File: src/rtl/pipe_stage_skid.sv
// Elastic valid/ready pipeline stage register with an optional 2-entry skid buffer.
// SKID=1 registers in_ready; SKID=0 is a single register with combinational in_ready.
module pipe_stage_skid #(
    parameter int unsigned DATA_W = 64,
    parameter bit          SKID   = 1'b1
) (
    input  logic              clk,
    input  logic              reset,
    input  logic              flush,
    input  logic              in_valid,
    output logic              in_ready,
    input  logic [DATA_W-1:0] in_data,
    output logic              out_valid,
    input  logic              out_ready,
    output logic [DATA_W-1:0] out_data,
    output logic [1:0]        occupancy
);

    typedef enum logic [1:0] {
        ST_EMPTY = 2'd0,
        ST_FULL  = 2'd1,
        ST_SKID  = 2'd2
    } state_t;

    state_t             state_q;
    state_t             state_d;
    logic [DATA_W-1:0]  main_data_q;
    logic [DATA_W-1:0]  skid_data_q;
    logic               load_main_in;
    logic               load_main_skid;
    logic               load_skid;
    logic               skid_v;
    logic               in_fire;
    logic               out_fire;

    assign in_fire  = in_valid & in_ready;
    assign out_fire = out_valid & out_ready;

    // State register; the valid bits are encoded in the state.
    always_ff @(posedge clk) begin
        if (reset || flush) begin
            state_q <= ST_EMPTY;
        end else begin
            state_q <= state_d;
        end
    end

    // Next-state and register-load decode.
    always_comb begin
        state_d        = state_q;
        load_main_in   = 1'b0;
        load_main_skid = 1'b0;
        load_skid      = 1'b0;
        case (state_q)
            ST_EMPTY: begin
                if (in_fire) begin
                    load_main_in = 1'b1;
                    state_d      = ST_FULL;
                end
            end
            ST_FULL: begin
                if (in_fire && out_fire) begin
                    load_main_in = 1'b1;
                end else if (out_fire) begin
                    state_d = ST_EMPTY;
                end else if (in_fire) begin
                    if (SKID) begin
                        load_skid = 1'b1;
                        state_d   = ST_SKID;
                    end else begin
                        load_main_in = 1'b1;
                    end
                end
            end
            ST_SKID: begin
                if (out_fire) begin
                    load_main_skid = 1'b1;
                    state_d        = ST_FULL;
                end
            end
            default: state_d = ST_EMPTY;
        endcase
    end

    // Outputs decoded from registered state (plus out_ready when SKID=0).
    always_comb begin
        out_valid = (state_q != ST_EMPTY);
        skid_v    = (state_q == ST_SKID);
        occupancy = 2'(out_valid) + 2'(skid_v);
        if (reset) begin
            in_ready = 1'b0;
        end else if (SKID) begin
            in_ready = !skid_v;
        end else begin
            in_ready = !out_valid || out_ready;
        end
    end

    // Payload storage; skid contents are don't-care while the skid slot is empty.
    always_ff @(posedge clk) begin
        if (reset || flush) begin
            main_data_q <= '0;
        end else if (load_main_in) begin
            main_data_q <= in_data;
        end else if (load_main_skid) begin
            main_data_q <= skid_data_q;
        end
    end

    always_ff @(posedge clk) begin
        if (load_skid) begin
            skid_data_q <= in_data;
        end
    end

    assign out_data = main_data_q;

endmodule

File: config.mk
export PLATFORM = ihp-sg13g2
export DESIGN_NAME = pipe_stage_skid
export DESIGN_NICKNAME = d
export VERILOG_FILES = /design/src/rtl/pipe_stage_skid.sv
export SDC_FILE = /design/constraint.sdc
export NUM_CORES = 1
export LEC_CHECK = 0
export CAP_MARGIN = 20
export CORE_MARGIN = 24
export CORE_UTILIZATION = 62
export CTS_CLUSTER_SIZE = 7
export DETAILED_ROUTE_END_ITERATION = 12
export DONT_BUFFER_PORTS = 1
export GPL_TIMING_DRIVEN = 0
export MAX_ROUTING_LAYER = Metal4
export PLACE_DENSITY = 0.78
export SKIP_LAST_GASP = 1
export SYNTH_ARGS = -nofsm -noshare
export SYNTH_HDL_FRONTEND = slang
export SYNTH_SLANG_ARGS = --single-unit
File: constraint.sdc
create_clock -name clk -period 1.4 [get_ports clk]
set_clock_uncertainty 0.1 [all_clocks]
set_input_delay 0.28 -clock clk [delete_from_list [all_inputs] [get_ports clk]]
set_output_delay 0.28 -clock clk [all_outputs]
set_load 0.01 [all_outputs]
File: ihp-sg13g2_excerpts/config.mk
# From ihp-sg13g2/config.mk (excerpt)
# A value set with ?= is a default, which the design's own settings replace.
export DONT_USE_CELLS += \
sg13g2_lgcp_1 \
sg13g2_sighold \
sg13g2_slgcp_1 \
sg13g2_dfrbp_2
export IO_PLACER_V ?= Metal2
export IO_PLACER_H ?= Metal3
export MIN_ROUTING_LAYER    ?= Metal2
export MAX_ROUTING_LAYER    ?= Metal5
File: ihp-sg13g2_excerpts/tech.lef
# From ihp-sg13g2/lef/sg13g2_tech.lef (excerpt)
LAYER Metal2
  TYPE ROUTING ;
  DIRECTION VERTICAL ;
  PITCH 0.48 ;
  WIDTH 0.20 ;
END Metal2
LAYER Metal3
  TYPE ROUTING ;
  DIRECTION HORIZONTAL ;
  PITCH 0.42 ;
  WIDTH 0.20 ;
END Metal3
LAYER Metal4
  TYPE ROUTING ;
  DIRECTION VERTICAL ;
  PITCH 0.48 ;
  WIDTH 0.20 ;
END Metal4
LAYER Metal5
  TYPE ROUTING ;
  DIRECTION HORIZONTAL ;
  PITCH 0.42 ;
  WIDTH 0.20 ;
END Metal5
# From ihp-sg13g2/lef/sg13g2_stdcell.lef (excerpt)
SITE CoreSite
  CLASS CORE ;
  SIZE 0.48 BY 3.78 ;
END CoreSite
File: ihp-sg13g2_excerpts/setRC.tcl
# From ihp-sg13g2/setRC.tcl (excerpt)
# Resistance in kohm and capacitance in pF, per um of wire. Final timing uses extracted values instead.
set_layer_rc -layer Metal2 -resistance 2.53519E-03 -capacitance 1.69121E-04
set_layer_rc -layer Metal3 -resistance 1.54329E-03 -capacitance 1.82832E-04
set_layer_rc -layer Metal4 -resistance 6.31424E-04 -capacitance 1.66454E-04
set_layer_rc -layer Metal5 -resistance 6.84051E-04 -capacitance 8.57431E-05
set_wire_rc -signal -resistance 2.07259E-03 -capacitance 1.73072E-04
set_wire_rc -clock -resistance 2.48603E-03 -capacitance 1.44812E-04
File: ihp-sg13g2_excerpts/cells.lib
/* An excerpt, not the whole library; the values are those that the flow read. Cells: for some kinds
   of gate, the type with the most instances after synthesis of the first run. It also covers part
   of the worst setup path after layout of the first run. Some of that path's arcs have their delay
   table, with only the index points near the path's slews and loads. Of an arc's conditions, only
   those that set its delay on the path are kept. Other cells, attributes and tables are omitted. */
/* ihp-sg13g2/lib/sg13g2_stdcell_typ_1p20V_25C.lib */
library (sg13g2_stdcell_typ_1p20V_25C) {
  delay_model : table_lookup;
  capacitive_load_unit (1,pf);
  leakage_power_unit : "1pW";
  time_unit : "1ns";
  voltage_unit : "1V";
  nom_temperature : 25;
  nom_voltage : 1.2;
  operating_conditions (sg13g2_stdcell_typ_1p20V_25C) {
    process : 1;
    temperature : 25;
    voltage : 1.2;
  }
  lu_table_template (TIMING_DELAY_7x7ds1) {
    variable_1 : input_net_transition;
    variable_2 : total_output_net_capacitance;
  }
  cell (sg13g2_a21oi_1) {
    area : 9.072;
    cell_leakage_power : 114.477;
    pin (Y) {
      direction : "output";
      function : "!((A1*A2)+B1)";
      timing () {
        related_pin : "B1";
        timing_sense : negative_unate;
        timing_type : combinational;
        when : "(A1 * !A2)";
        cell_rise (TIMING_DELAY_7x7ds1) {
          index_1 ("0.0186, 0.0966");
          index_2 ("0.001, 0.0234");
          values ( \
            "0.0442518, 0.177882", \
            "0.0714742, 0.213119" \
          );
        }
      }
    }
    pin (A1) {
      direction : "input";
      capacitance : 0.00301392;
    }
    pin (A2) {
      direction : "input";
      capacitance : 0.00304949;
    }
    pin (B1) {
      direction : "input";
      capacitance : 0.00287829;
    }
  }
  cell (sg13g2_dfrbpq_1) {
    area : 48.9888;
    cell_leakage_power : 510.516;
    pin (Q) {
      direction : "output";
      function : "IQ";
    }
    pin (CLK) {
      direction : "input";
      capacitance : 0.00276968;
    }
    pin (D) {
      direction : "input";
      capacitance : 0.00141962;
    }
    pin (RESET_B) {
      direction : "input";
      capacitance : 0.00508666;
    }
    ff (IQ,IQN) {
      clear : "RESET_B'";
      clocked_on : "CLK";
      next_state : "D";
    }
  }
  cell (sg13g2_dlygate4sd3_1) {
    area : 16.3296;
    pin (X) {
      direction : "output";
      function : "A";
      timing () {
        related_pin : "A";
        timing_sense : positive_unate;
        timing_type : combinational;
        cell_rise (TIMING_DELAY_7x7ds1) {
          index_1 ("0.0186, 0.0966, 0.174");
          index_2 ("0.001, 0.0234, 0.039");
          values ( \
            "0.345051, 0.422955, 0.467798", \
            "0.385669, 0.463611, 0.508373", \
            "0.415674, 0.493533, 0.53849" \
          );
        }
        cell_fall (TIMING_DELAY_7x7ds1) {
          index_1 ("0.0186, 0.0966");
          index_2 ("0.001, 0.0234");
          values ( \
            "0.35893, 0.437052", \
            "0.402075, 0.480173" \
          );
        }
      }
    }
    pin (A) {
      direction : "input";
      capacitance : 0.00150175;
    }
  }
  cell (sg13g2_mux2_1) {
    area : 18.144;
    cell_leakage_power : 246.339;
    pin (X) {
      direction : "output";
      function : "(!S*A0)+(S*A1)";
    }
    pin (A0) {
      direction : "input";
      capacitance : 0.00278055;
    }
    pin (A1) {
      direction : "input";
      capacitance : 0.00288461;
    }
    pin (S) {
      direction : "input";
      capacitance : 0.00505031;
    }
  }
  cell (sg13g2_nand2_2) {
    area : 10.8864;
    cell_leakage_power : 160.595;
    pin (Y) {
      direction : "output";
      function : "!(A*B)";
    }
    pin (A) {
      direction : "input";
      capacitance : 0.00559162;
    }
    pin (B) {
      direction : "input";
      capacitance : 0.00571313;
    }
  }
  cell (sg13g2_o21ai_1) {
    area : 9.072;
    cell_leakage_power : 126.64;
    pin (Y) {
      direction : "output";
      function : "!((A1+A2)*B1)";
    }
    pin (A1) {
      direction : "input";
      capacitance : 0.00337155;
    }
    pin (A2) {
      direction : "input";
      capacitance : 0.0033406;
    }
    pin (B1) {
      direction : "input";
      capacitance : 0.00320963;
    }
  }
  cell (sg13g2_or2_1) {
    area : 9.072;
    pin (X) {
      direction : "output";
      function : "(A+B)";
      timing () {
        related_pin : "B";
        timing_sense : positive_unate;
        timing_type : combinational;
        cell_fall (TIMING_DELAY_7x7ds1) {
          index_1 ("0.0186, 0.0966");
          index_2 ("0.001, 0.0234");
          values ( \
            "0.0860163, 0.150795", \
            "0.117977, 0.183621" \
          );
        }
      }
    }
    pin (A) {
      direction : "input";
      capacitance : 0.00246875;
    }
    pin (B) {
      direction : "input";
      capacitance : 0.00229712;
    }
  }
}
* The excerpt's cells in the synthesized netlist of the first run
** Instances and area
- dfrbpq_1 :: number 130, total area 6368.5 µm²
- a21oi_1 :: number 68, total area 616.9 µm²
- o21ai_1 :: number 66, total area 598.8 µm²
- mux2_1 :: number 65, total area 1179.4 µm²
- nand2_2 :: number 60, total area 653.2 µm²
- or2_1 :: number 2, total area 18.1 µm²
- types not in the excerpt (17) :: number 129, total area 2128.3 µm²
- total :: number 520, total area 11563.2 µm²

* Worst setup path after layout of the first run, arc by arc
Extracted parasitics: loads include the wires, and delays are computed at the effective capacitance, not at the whole load.
** Launch
- Path kind :: input -> register
- Arrival at the input port :: 0.2800 ns
** Arcs
- dlygate4sd3_1 :: timing arc A -> X, transitions fall -> fall, wire delay to the input 0.0002 ns, slew at the input 0.0003 ns, fanout 1, load 0.0075 pF, arc delay 0.3716 ns
- or2_1 :: timing arc B -> X, transitions fall -> fall, wire delay to the input 0.0001 ns, slew at the input 0.0495 ns, fanout 1, load 0.0024 pF, arc delay 0.1029 ns
- dlygate4sd3_1 :: timing arc A -> X, transitions fall -> fall, wire delay to the input 0.0000 ns, slew at the input 0.0266 ns, fanout 2, load 0.0092 pF, arc delay 0.3918 ns
- a21oi_1 :: timing arc B1 -> Y, transitions fall -> rise, wire delay to the input 0.0001 ns, slew at the input 0.0546 ns, fanout 1, load 0.0041 pF, arc delay 0.0756 ns
- dlygate4sd3_1 :: timing arc A -> X, transitions rise -> rise, wire delay to the input 0.0000 ns, slew at the input 0.0647 ns, fanout 1, load 0.0038 pF, arc delay 0.3786 ns
** At the end point
- Arrival time :: 1.6010 ns
- Data required time :: 1.6055 ns
- Setup slack :: 0.0046 ns

==> out/results.ini, run 1 <==
[status]
status=complete, but fails checks
violations=max-fanout violations

[worst_setup_path]
setup.worst_path.start=flush
r2r_start=state_q[0]
critical_path_class=in2reg
cp-end-kind=register
critPathRequiredTime_ns=1.61
start_kind=input pin
crit_fanout=2
critPathArrivalTime_ns=1.60

[die]
ioPinCount=137
tap_cells=0
start_util_pct=64.11
rows=35
fp.dieArea_mm2=0.03406
dieWidth_um=184.6
core_mm2=0.01804
die_y_um=184.6

[cells_and_area]
antenna_cells=0
syn2layout_area_growth_pct=30.03
nets=882
final_util_pct=83.37
num-fill-cells=562
drive_gt1_share_pct=29.52
layout.cells.non_filler=813

[routing]
wl_metal4_um=477
drt_wl_total_um=24930
vias=4739
dr.pass1.iters=4
metal2Wirelength_um=14370
final_antenna_net_count=0
drc_errors=0
route.metal3.wl_um=10090
initialDrtViolationCount=296
wl_per_cell_um=30.67
drt-vias-per-instance=5.829

[timing]
maxClockFrequency_ghz=0.7166
period_share_pct=99.67
hold_viol=0
fin_crit_ns=1.395
max_slew_margin_pct=89.81
setup_viol=0
setup_tns_ns=0
maxSlewViolCount=0
drv_fanout=1
rsz0062_at_grt=yes
hold_ws_ns=0.07625
worst_pin_slew_ns=0.2555

[synthesis]
syn_inst=520
yosysMostFrequentCell=dfrbpq_1
synth_area_leader_cell=dfrbpq_1
synthesis.area_mm2=0.01156
syn_avg_cell_area_um2=22.24
ys_types=23
synth_top_area_share_pct=55.08
ys_top_cells_by_area=dfrbpq_1, mux2_1, a21oi_2, nand2_2, a21oi_1
ys_ff_latch=130
yosys-top-cells-count=dfrbpq_1, a21oi_1, o21ai_1
synth_ff_type=dfrbpq_1
seq_area_frac_synth_pct=55.08
ys_warn_count=1

[placed_design]
hpwl_um=18110
place.gp.congestion=0.6726
io_buffer_count=0
place_inst=691

[global_route]
first_global_vias=5053
track_usage_pct=13.62
grt_pass1_wl_um=37600
antenna_found_initial=0
grt_max_degree=17
overflow=0

[clock_network]
clk_latency_ns=0.42
cts_tree=done
h-tree-depth=5
clk_path_buf_depth=3
cts.sinks=130
numCtsBuffers=49
ctsRootBufferMaster=buf_4
path_clk_slew_ns=0.04

[pwr]
power.density_mw_per_mm2=622.8
peakVddDrop_uv=6518
cellLeakagePower_nw=340.3
power.total_mw=9.365

[flow_run]
drv_cap=0

[worst_hold_path]
hp-class=in2reg
min_from=flush

## cell usage in the layout, fill, tap and decap left out
master / n
tiehi: 130
dfrbpq_1: 128
a21oi_1: 68
dlygate4sd3_1: 68
o21ai_1: 66
mux2_1: 65
nand2_2: 60
a21oi_2: 60
buf_4: 45
buf_8: 33
buf_1: 28
buf_2: 20
buf_16: 14
nand2_1: 5
nand2b_1: 4
inv_1: 3
nor2_1: 3
nor2b_2: 2
nor2_2: 2
or2_1: 2
nand3_1: 2
dfrbpq_2: 2
nor4_2: 1
nand3b_1: 1
and2_2: 1
## timing repair
item,CTS,global route
setup buffers,0,4
cloned,0,0
pin swaps,2,8
resized for setup,35,19
endpoints found under the hold margin,130,0
setup endpoints to repair,117,85
hold buffers,68,0
## per-stage QoR
| step | instance area (um2) | setup slack [ns] |
|---|---|---|
| floorplan | 12500 | 0.3196 |
| global placement | 12500 | 0.2581 |
| detailed placement | 12800 | -0.5674 |
| CTS | 14910 | -0.01020 |
| global route | 15040 | -0.02080 |
| finish | 15040 | 0.004561 |
## registers in the layout, indices dropped and copies added, names as in the netlist
| signal | flops |
|---|---|
| out_data | 64 |
| skid_data_q | 64 |
| state_q | 2 |
## report_power, final
group / total [mW] / switching (mW) / internal (mW)
clock network: 2.79 / 1.09 / 1.70
logic: 0.714 / 0.305 / 0.409
registers: 5.86 / 0.223 / 5.64
total: 9.37 / 1.62 / 7.75
## path summary, 6_finish.rpt
path                                   endpoint  slack, ns  cells past startpoint
worst min-delay path               out_data[59]       0.08                      5
worst max-delay path                 state_q[0]      0.005                      5
worst max register to register  skid_data_q[37]       0.06                      8
worst min register to register     out_data[60]       0.19                      2
## layout make-up
cell class / count / area (um2) / area share [%]
Clock inverter: 2 / 10.89 / 0.07240
Clock buffer: 49 / 856.4 / 5.696
Timing Repair Buffer: 114 / 1671 / 11.11
Sequential cell: 130 / 6372 / 42.38
Tie cell: 130 / 943.5 / 6.275
Buffer: 45 / 1034 / 6.878
Multi-Input combinational cell: 342 / 4142 / 27.55
Inverter: 1 / 5.443 / 0.03620
## layer usage
layer | share of wire (%) | global-route usage [%]
Metal5 | 0 | -
Metal4 | 1.9 | 0
Metal3 | 40 | 14.22
Metal2 | 58 | 26.47
## cell families after synthesis
kind of cell / count (synthesis) / synth area share [%]
AO/OA/AOI/OAI: 194 / 18.04
buffers and inverters: 47 / 9.070
flip-flops: 130 / 55.08
multiplexers: 65 / 10.20
other: 1 / 0.06276
AND/OR/NAND/NOR: 83 / 7.547
## worst max-delay path: stages
cell           delay, ns
dlygate4sd3_1       0.37
or2_1               0.10
dlygate4sd3_1       0.39
a21oi_1             0.08
dlygate4sd3_1       0.38
Note: power is estimated with default switching activity, not from simulation.
==> run 2: changes to the inputs <==
--- a/config.mk
+++ b/config.mk
@@ -5,7 +5,8 @@
 export SDC_FILE = /design/constraint.sdc
 export NUM_CORES = 1
 export LEC_CHECK = 0
-export CAP_MARGIN = 20
+export ABC_AREA = 1
+export CAP_MARGIN = 25
 export CORE_MARGIN = 24
 export CORE_UTILIZATION = 62
 export CTS_CLUSTER_SIZE = 7
@@ -13,7 +14,7 @@
 export DONT_BUFFER_PORTS = 1
 export GPL_TIMING_DRIVEN = 0
 export MAX_ROUTING_LAYER = Metal4
-export PLACE_DENSITY = 0.78
+export PLACE_DENSITY = 0.77
 export SKIP_LAST_GASP = 1
 export SYNTH_ARGS = -nofsm -noshare
 export SYNTH_HDL_FRONTEND = slang
==> out/results.ini, run 2 <==
[synthesis]
ys_top_cells_by_area=dfrbpq_1, nand2_1, a21oi_2, nand2_2, nor3_1
synth_compound_gate_area_share_pct=12.59
ys_types=20
synth_ff_type=dfrbpq_1
synth_comb_area_leader=simple AND/OR/NAND/NOR gates
syn_inst=718
synth_mux_area_share_pct=0
yosys-top-cells-count=nand2_1, dfrbpq_1, inv_1
synthesis.area_mm2=0.01222
synth_simple_gate_area_share_pct=23.62
ys_warn_count=1
synth_xor_area_share_pct=0
yosysMostFrequentCell=nand2_1
syn_avg_cell_area_um2=17.02
ys_ff_latch=130
synth_area_leader_cell=dfrbpq_1
seq_area_frac_synth_pct=52.11
synth_top_area_share_pct=52.11

[cells_and_area]
drive_gt1_share_pct=26.38
final_cell_mix=nand2_1, tiehi, dfrbpq_1
stdcell_area_mm2=0.01645
antenna_cells=0
nets=1081
syn2layout_area_growth_pct=34.59
num-fill-cells=593
final_util_pct=86.24
layout.cells.non_filler=1012
final_common_cell=nand2_1

[worst_setup_path]
start_kind=register
crit_fanout=8
critPathRequiredTime_ns=1.53
cp-end-kind=register
critical_path_class=reg2reg
r2r_start=state_q[0]
setup.worst_path.start=state_q[0]
critPathArrivalTime_ns=1.50
reg2reg_slack_ns=0.03

[pwr]
p_switching_mw=1.874
peakVddDrop_uv=7085
clkPwrFrac_pct=43.1
swShare_pct=16.95
power.density_mw_per_mm2=672.0
power.total_mw=11.05
cellLeakagePower_nw=329.6
combPwrFrac_pct=6.1
p_int_mw=9.179
seq_power_share_pct=50.7

[timing]
drv_fanout=1
fin_crit_ns=1.372
hold_ws_ns=0.009119
maxClockFrequency_ghz=0.7289
max_slew_margin_pct=88.84
maxSlewViolCount=0
worst_slack_ns=0.02816
worst_pin_slew_ns=0.2797
period_share_pct=97.99
hold_viol=0
setup_viol=0
setup_tns_ns=0
rsz0062_at_grt=yes

[worst_hold_path]
hp-class=in2reg
min_from=in_valid

[global_route]
first_global_vias=5984
overflow=0
track_usage_pct=14.15
antenna_found_initial=0
grt_max_degree=17
grt_pass1_wl_um=41830

[die]
core_mm2=0.01907
ioPinCount=137
tap_cells=0
die_y_um=188.4
fp.dieArea_mm2=0.03549
rows=36
dieWidth_um=188.4
start_util_pct=64.08

[clock_network]
h-tree-depth=5
cts.sinks=130
clk_latency_ns=0.36
cts_tree=done
numCtsBuffers=49
path_clk_slew_ns=0.02
ctsRootBufferMaster=buf_8
clk_path_buf_depth=3

[flow_run]
drv_cap=0

[routing]
dr.pass1.iters=4
drt_wl_total_um=27570
route.metal3.wl_um=11540
metal2Wirelength_um=14910
drt-vias-per-instance=5.565
vias=5632
drc_errors=0
wl_metal4_um=1119
initialDrtViolationCount=413
top_layer=Metal4
final_antenna_net_count=0
wl_per_cell_um=27.24

[placed_design]
dpl-instance-area_mm2=0.01351
place_inst=896
hpwl_um=19740
place.gp.congestion=0.6693
io_buffer_count=0
place_ws_ns=-0.4318

[status]
status=complete, but fails checks
violations=max-fanout violations

run 2: kinds of logic (layout without fill, tap and decap cells):
logic type | after synthesis | count (layout)
other cells | 1 | 130
buf+inv | 122 | 287
simple gates | 332 | 332
flops | 130 | 130
compound gates | 133 | 133
run 2: critical path, stage by stage (launching register included):
cell      delay, ns
dfrbpq_2       0.21
inv_4          0.04
o21ai_1        0.09
buf_2          0.12
buf_8          0.08
buf_4          0.12
buf_4          0.11
buf_4          0.12
nor3_2         0.05
nor2b_1        0.12
a21oi_2        0.09
run 2: final timing paths:
check | end | cells after the start
max | out_data[19] | 10
min | state_q[0] | 2
max reg2reg | out_data[19] | 10
min reg2reg | skid_data_q[56] | 2
run 2: cell type report:
class                           instances  area [um2]  area share (%)
Sequential cell                       130        6372           38.74
Buffer                                 53        1034           6.287
Timing Repair Buffer                  114        1709           10.39
Multi-Input combinational cell        465        4487           27.28
Clock inverter                          2       10.89         0.06618
Inverter                               69       388.3           2.360
Tie cell                              130       943.5           5.736
Clock buffer                           49        1504           9.144
run 2: layer usage:
layer	vias up	track usage, %
Metal2	2620	26.08
Metal1	2853	-
Metal5	-	-
Metal3	159	15.51
Metal4	0	0.4715
run 2: timing repair:
action | 4_1_cts | 5_1_grt
pin swaps | 3 | 6
endpoints found under the hold margin | 64 | 0
resized for setup | 44 | 37
setup buffers | 0 | 1
endpoints found under the setup margin | 101 | 98
hold buffers | 64 | 0
run 2: power groups by stage:
stage,Sequential (mW),Clock (mW),Combinational [mW]
6_report,5.61,4.77,0.675
5_1_grt,5.63,4.96,0.745
4_1_cts,5.61,4.77,0.641
3_5_place_dp,5.64,0,0.506
3_3_place_gp,5.63,0,0.464
2_1_floorplan,5.60,0,0.401
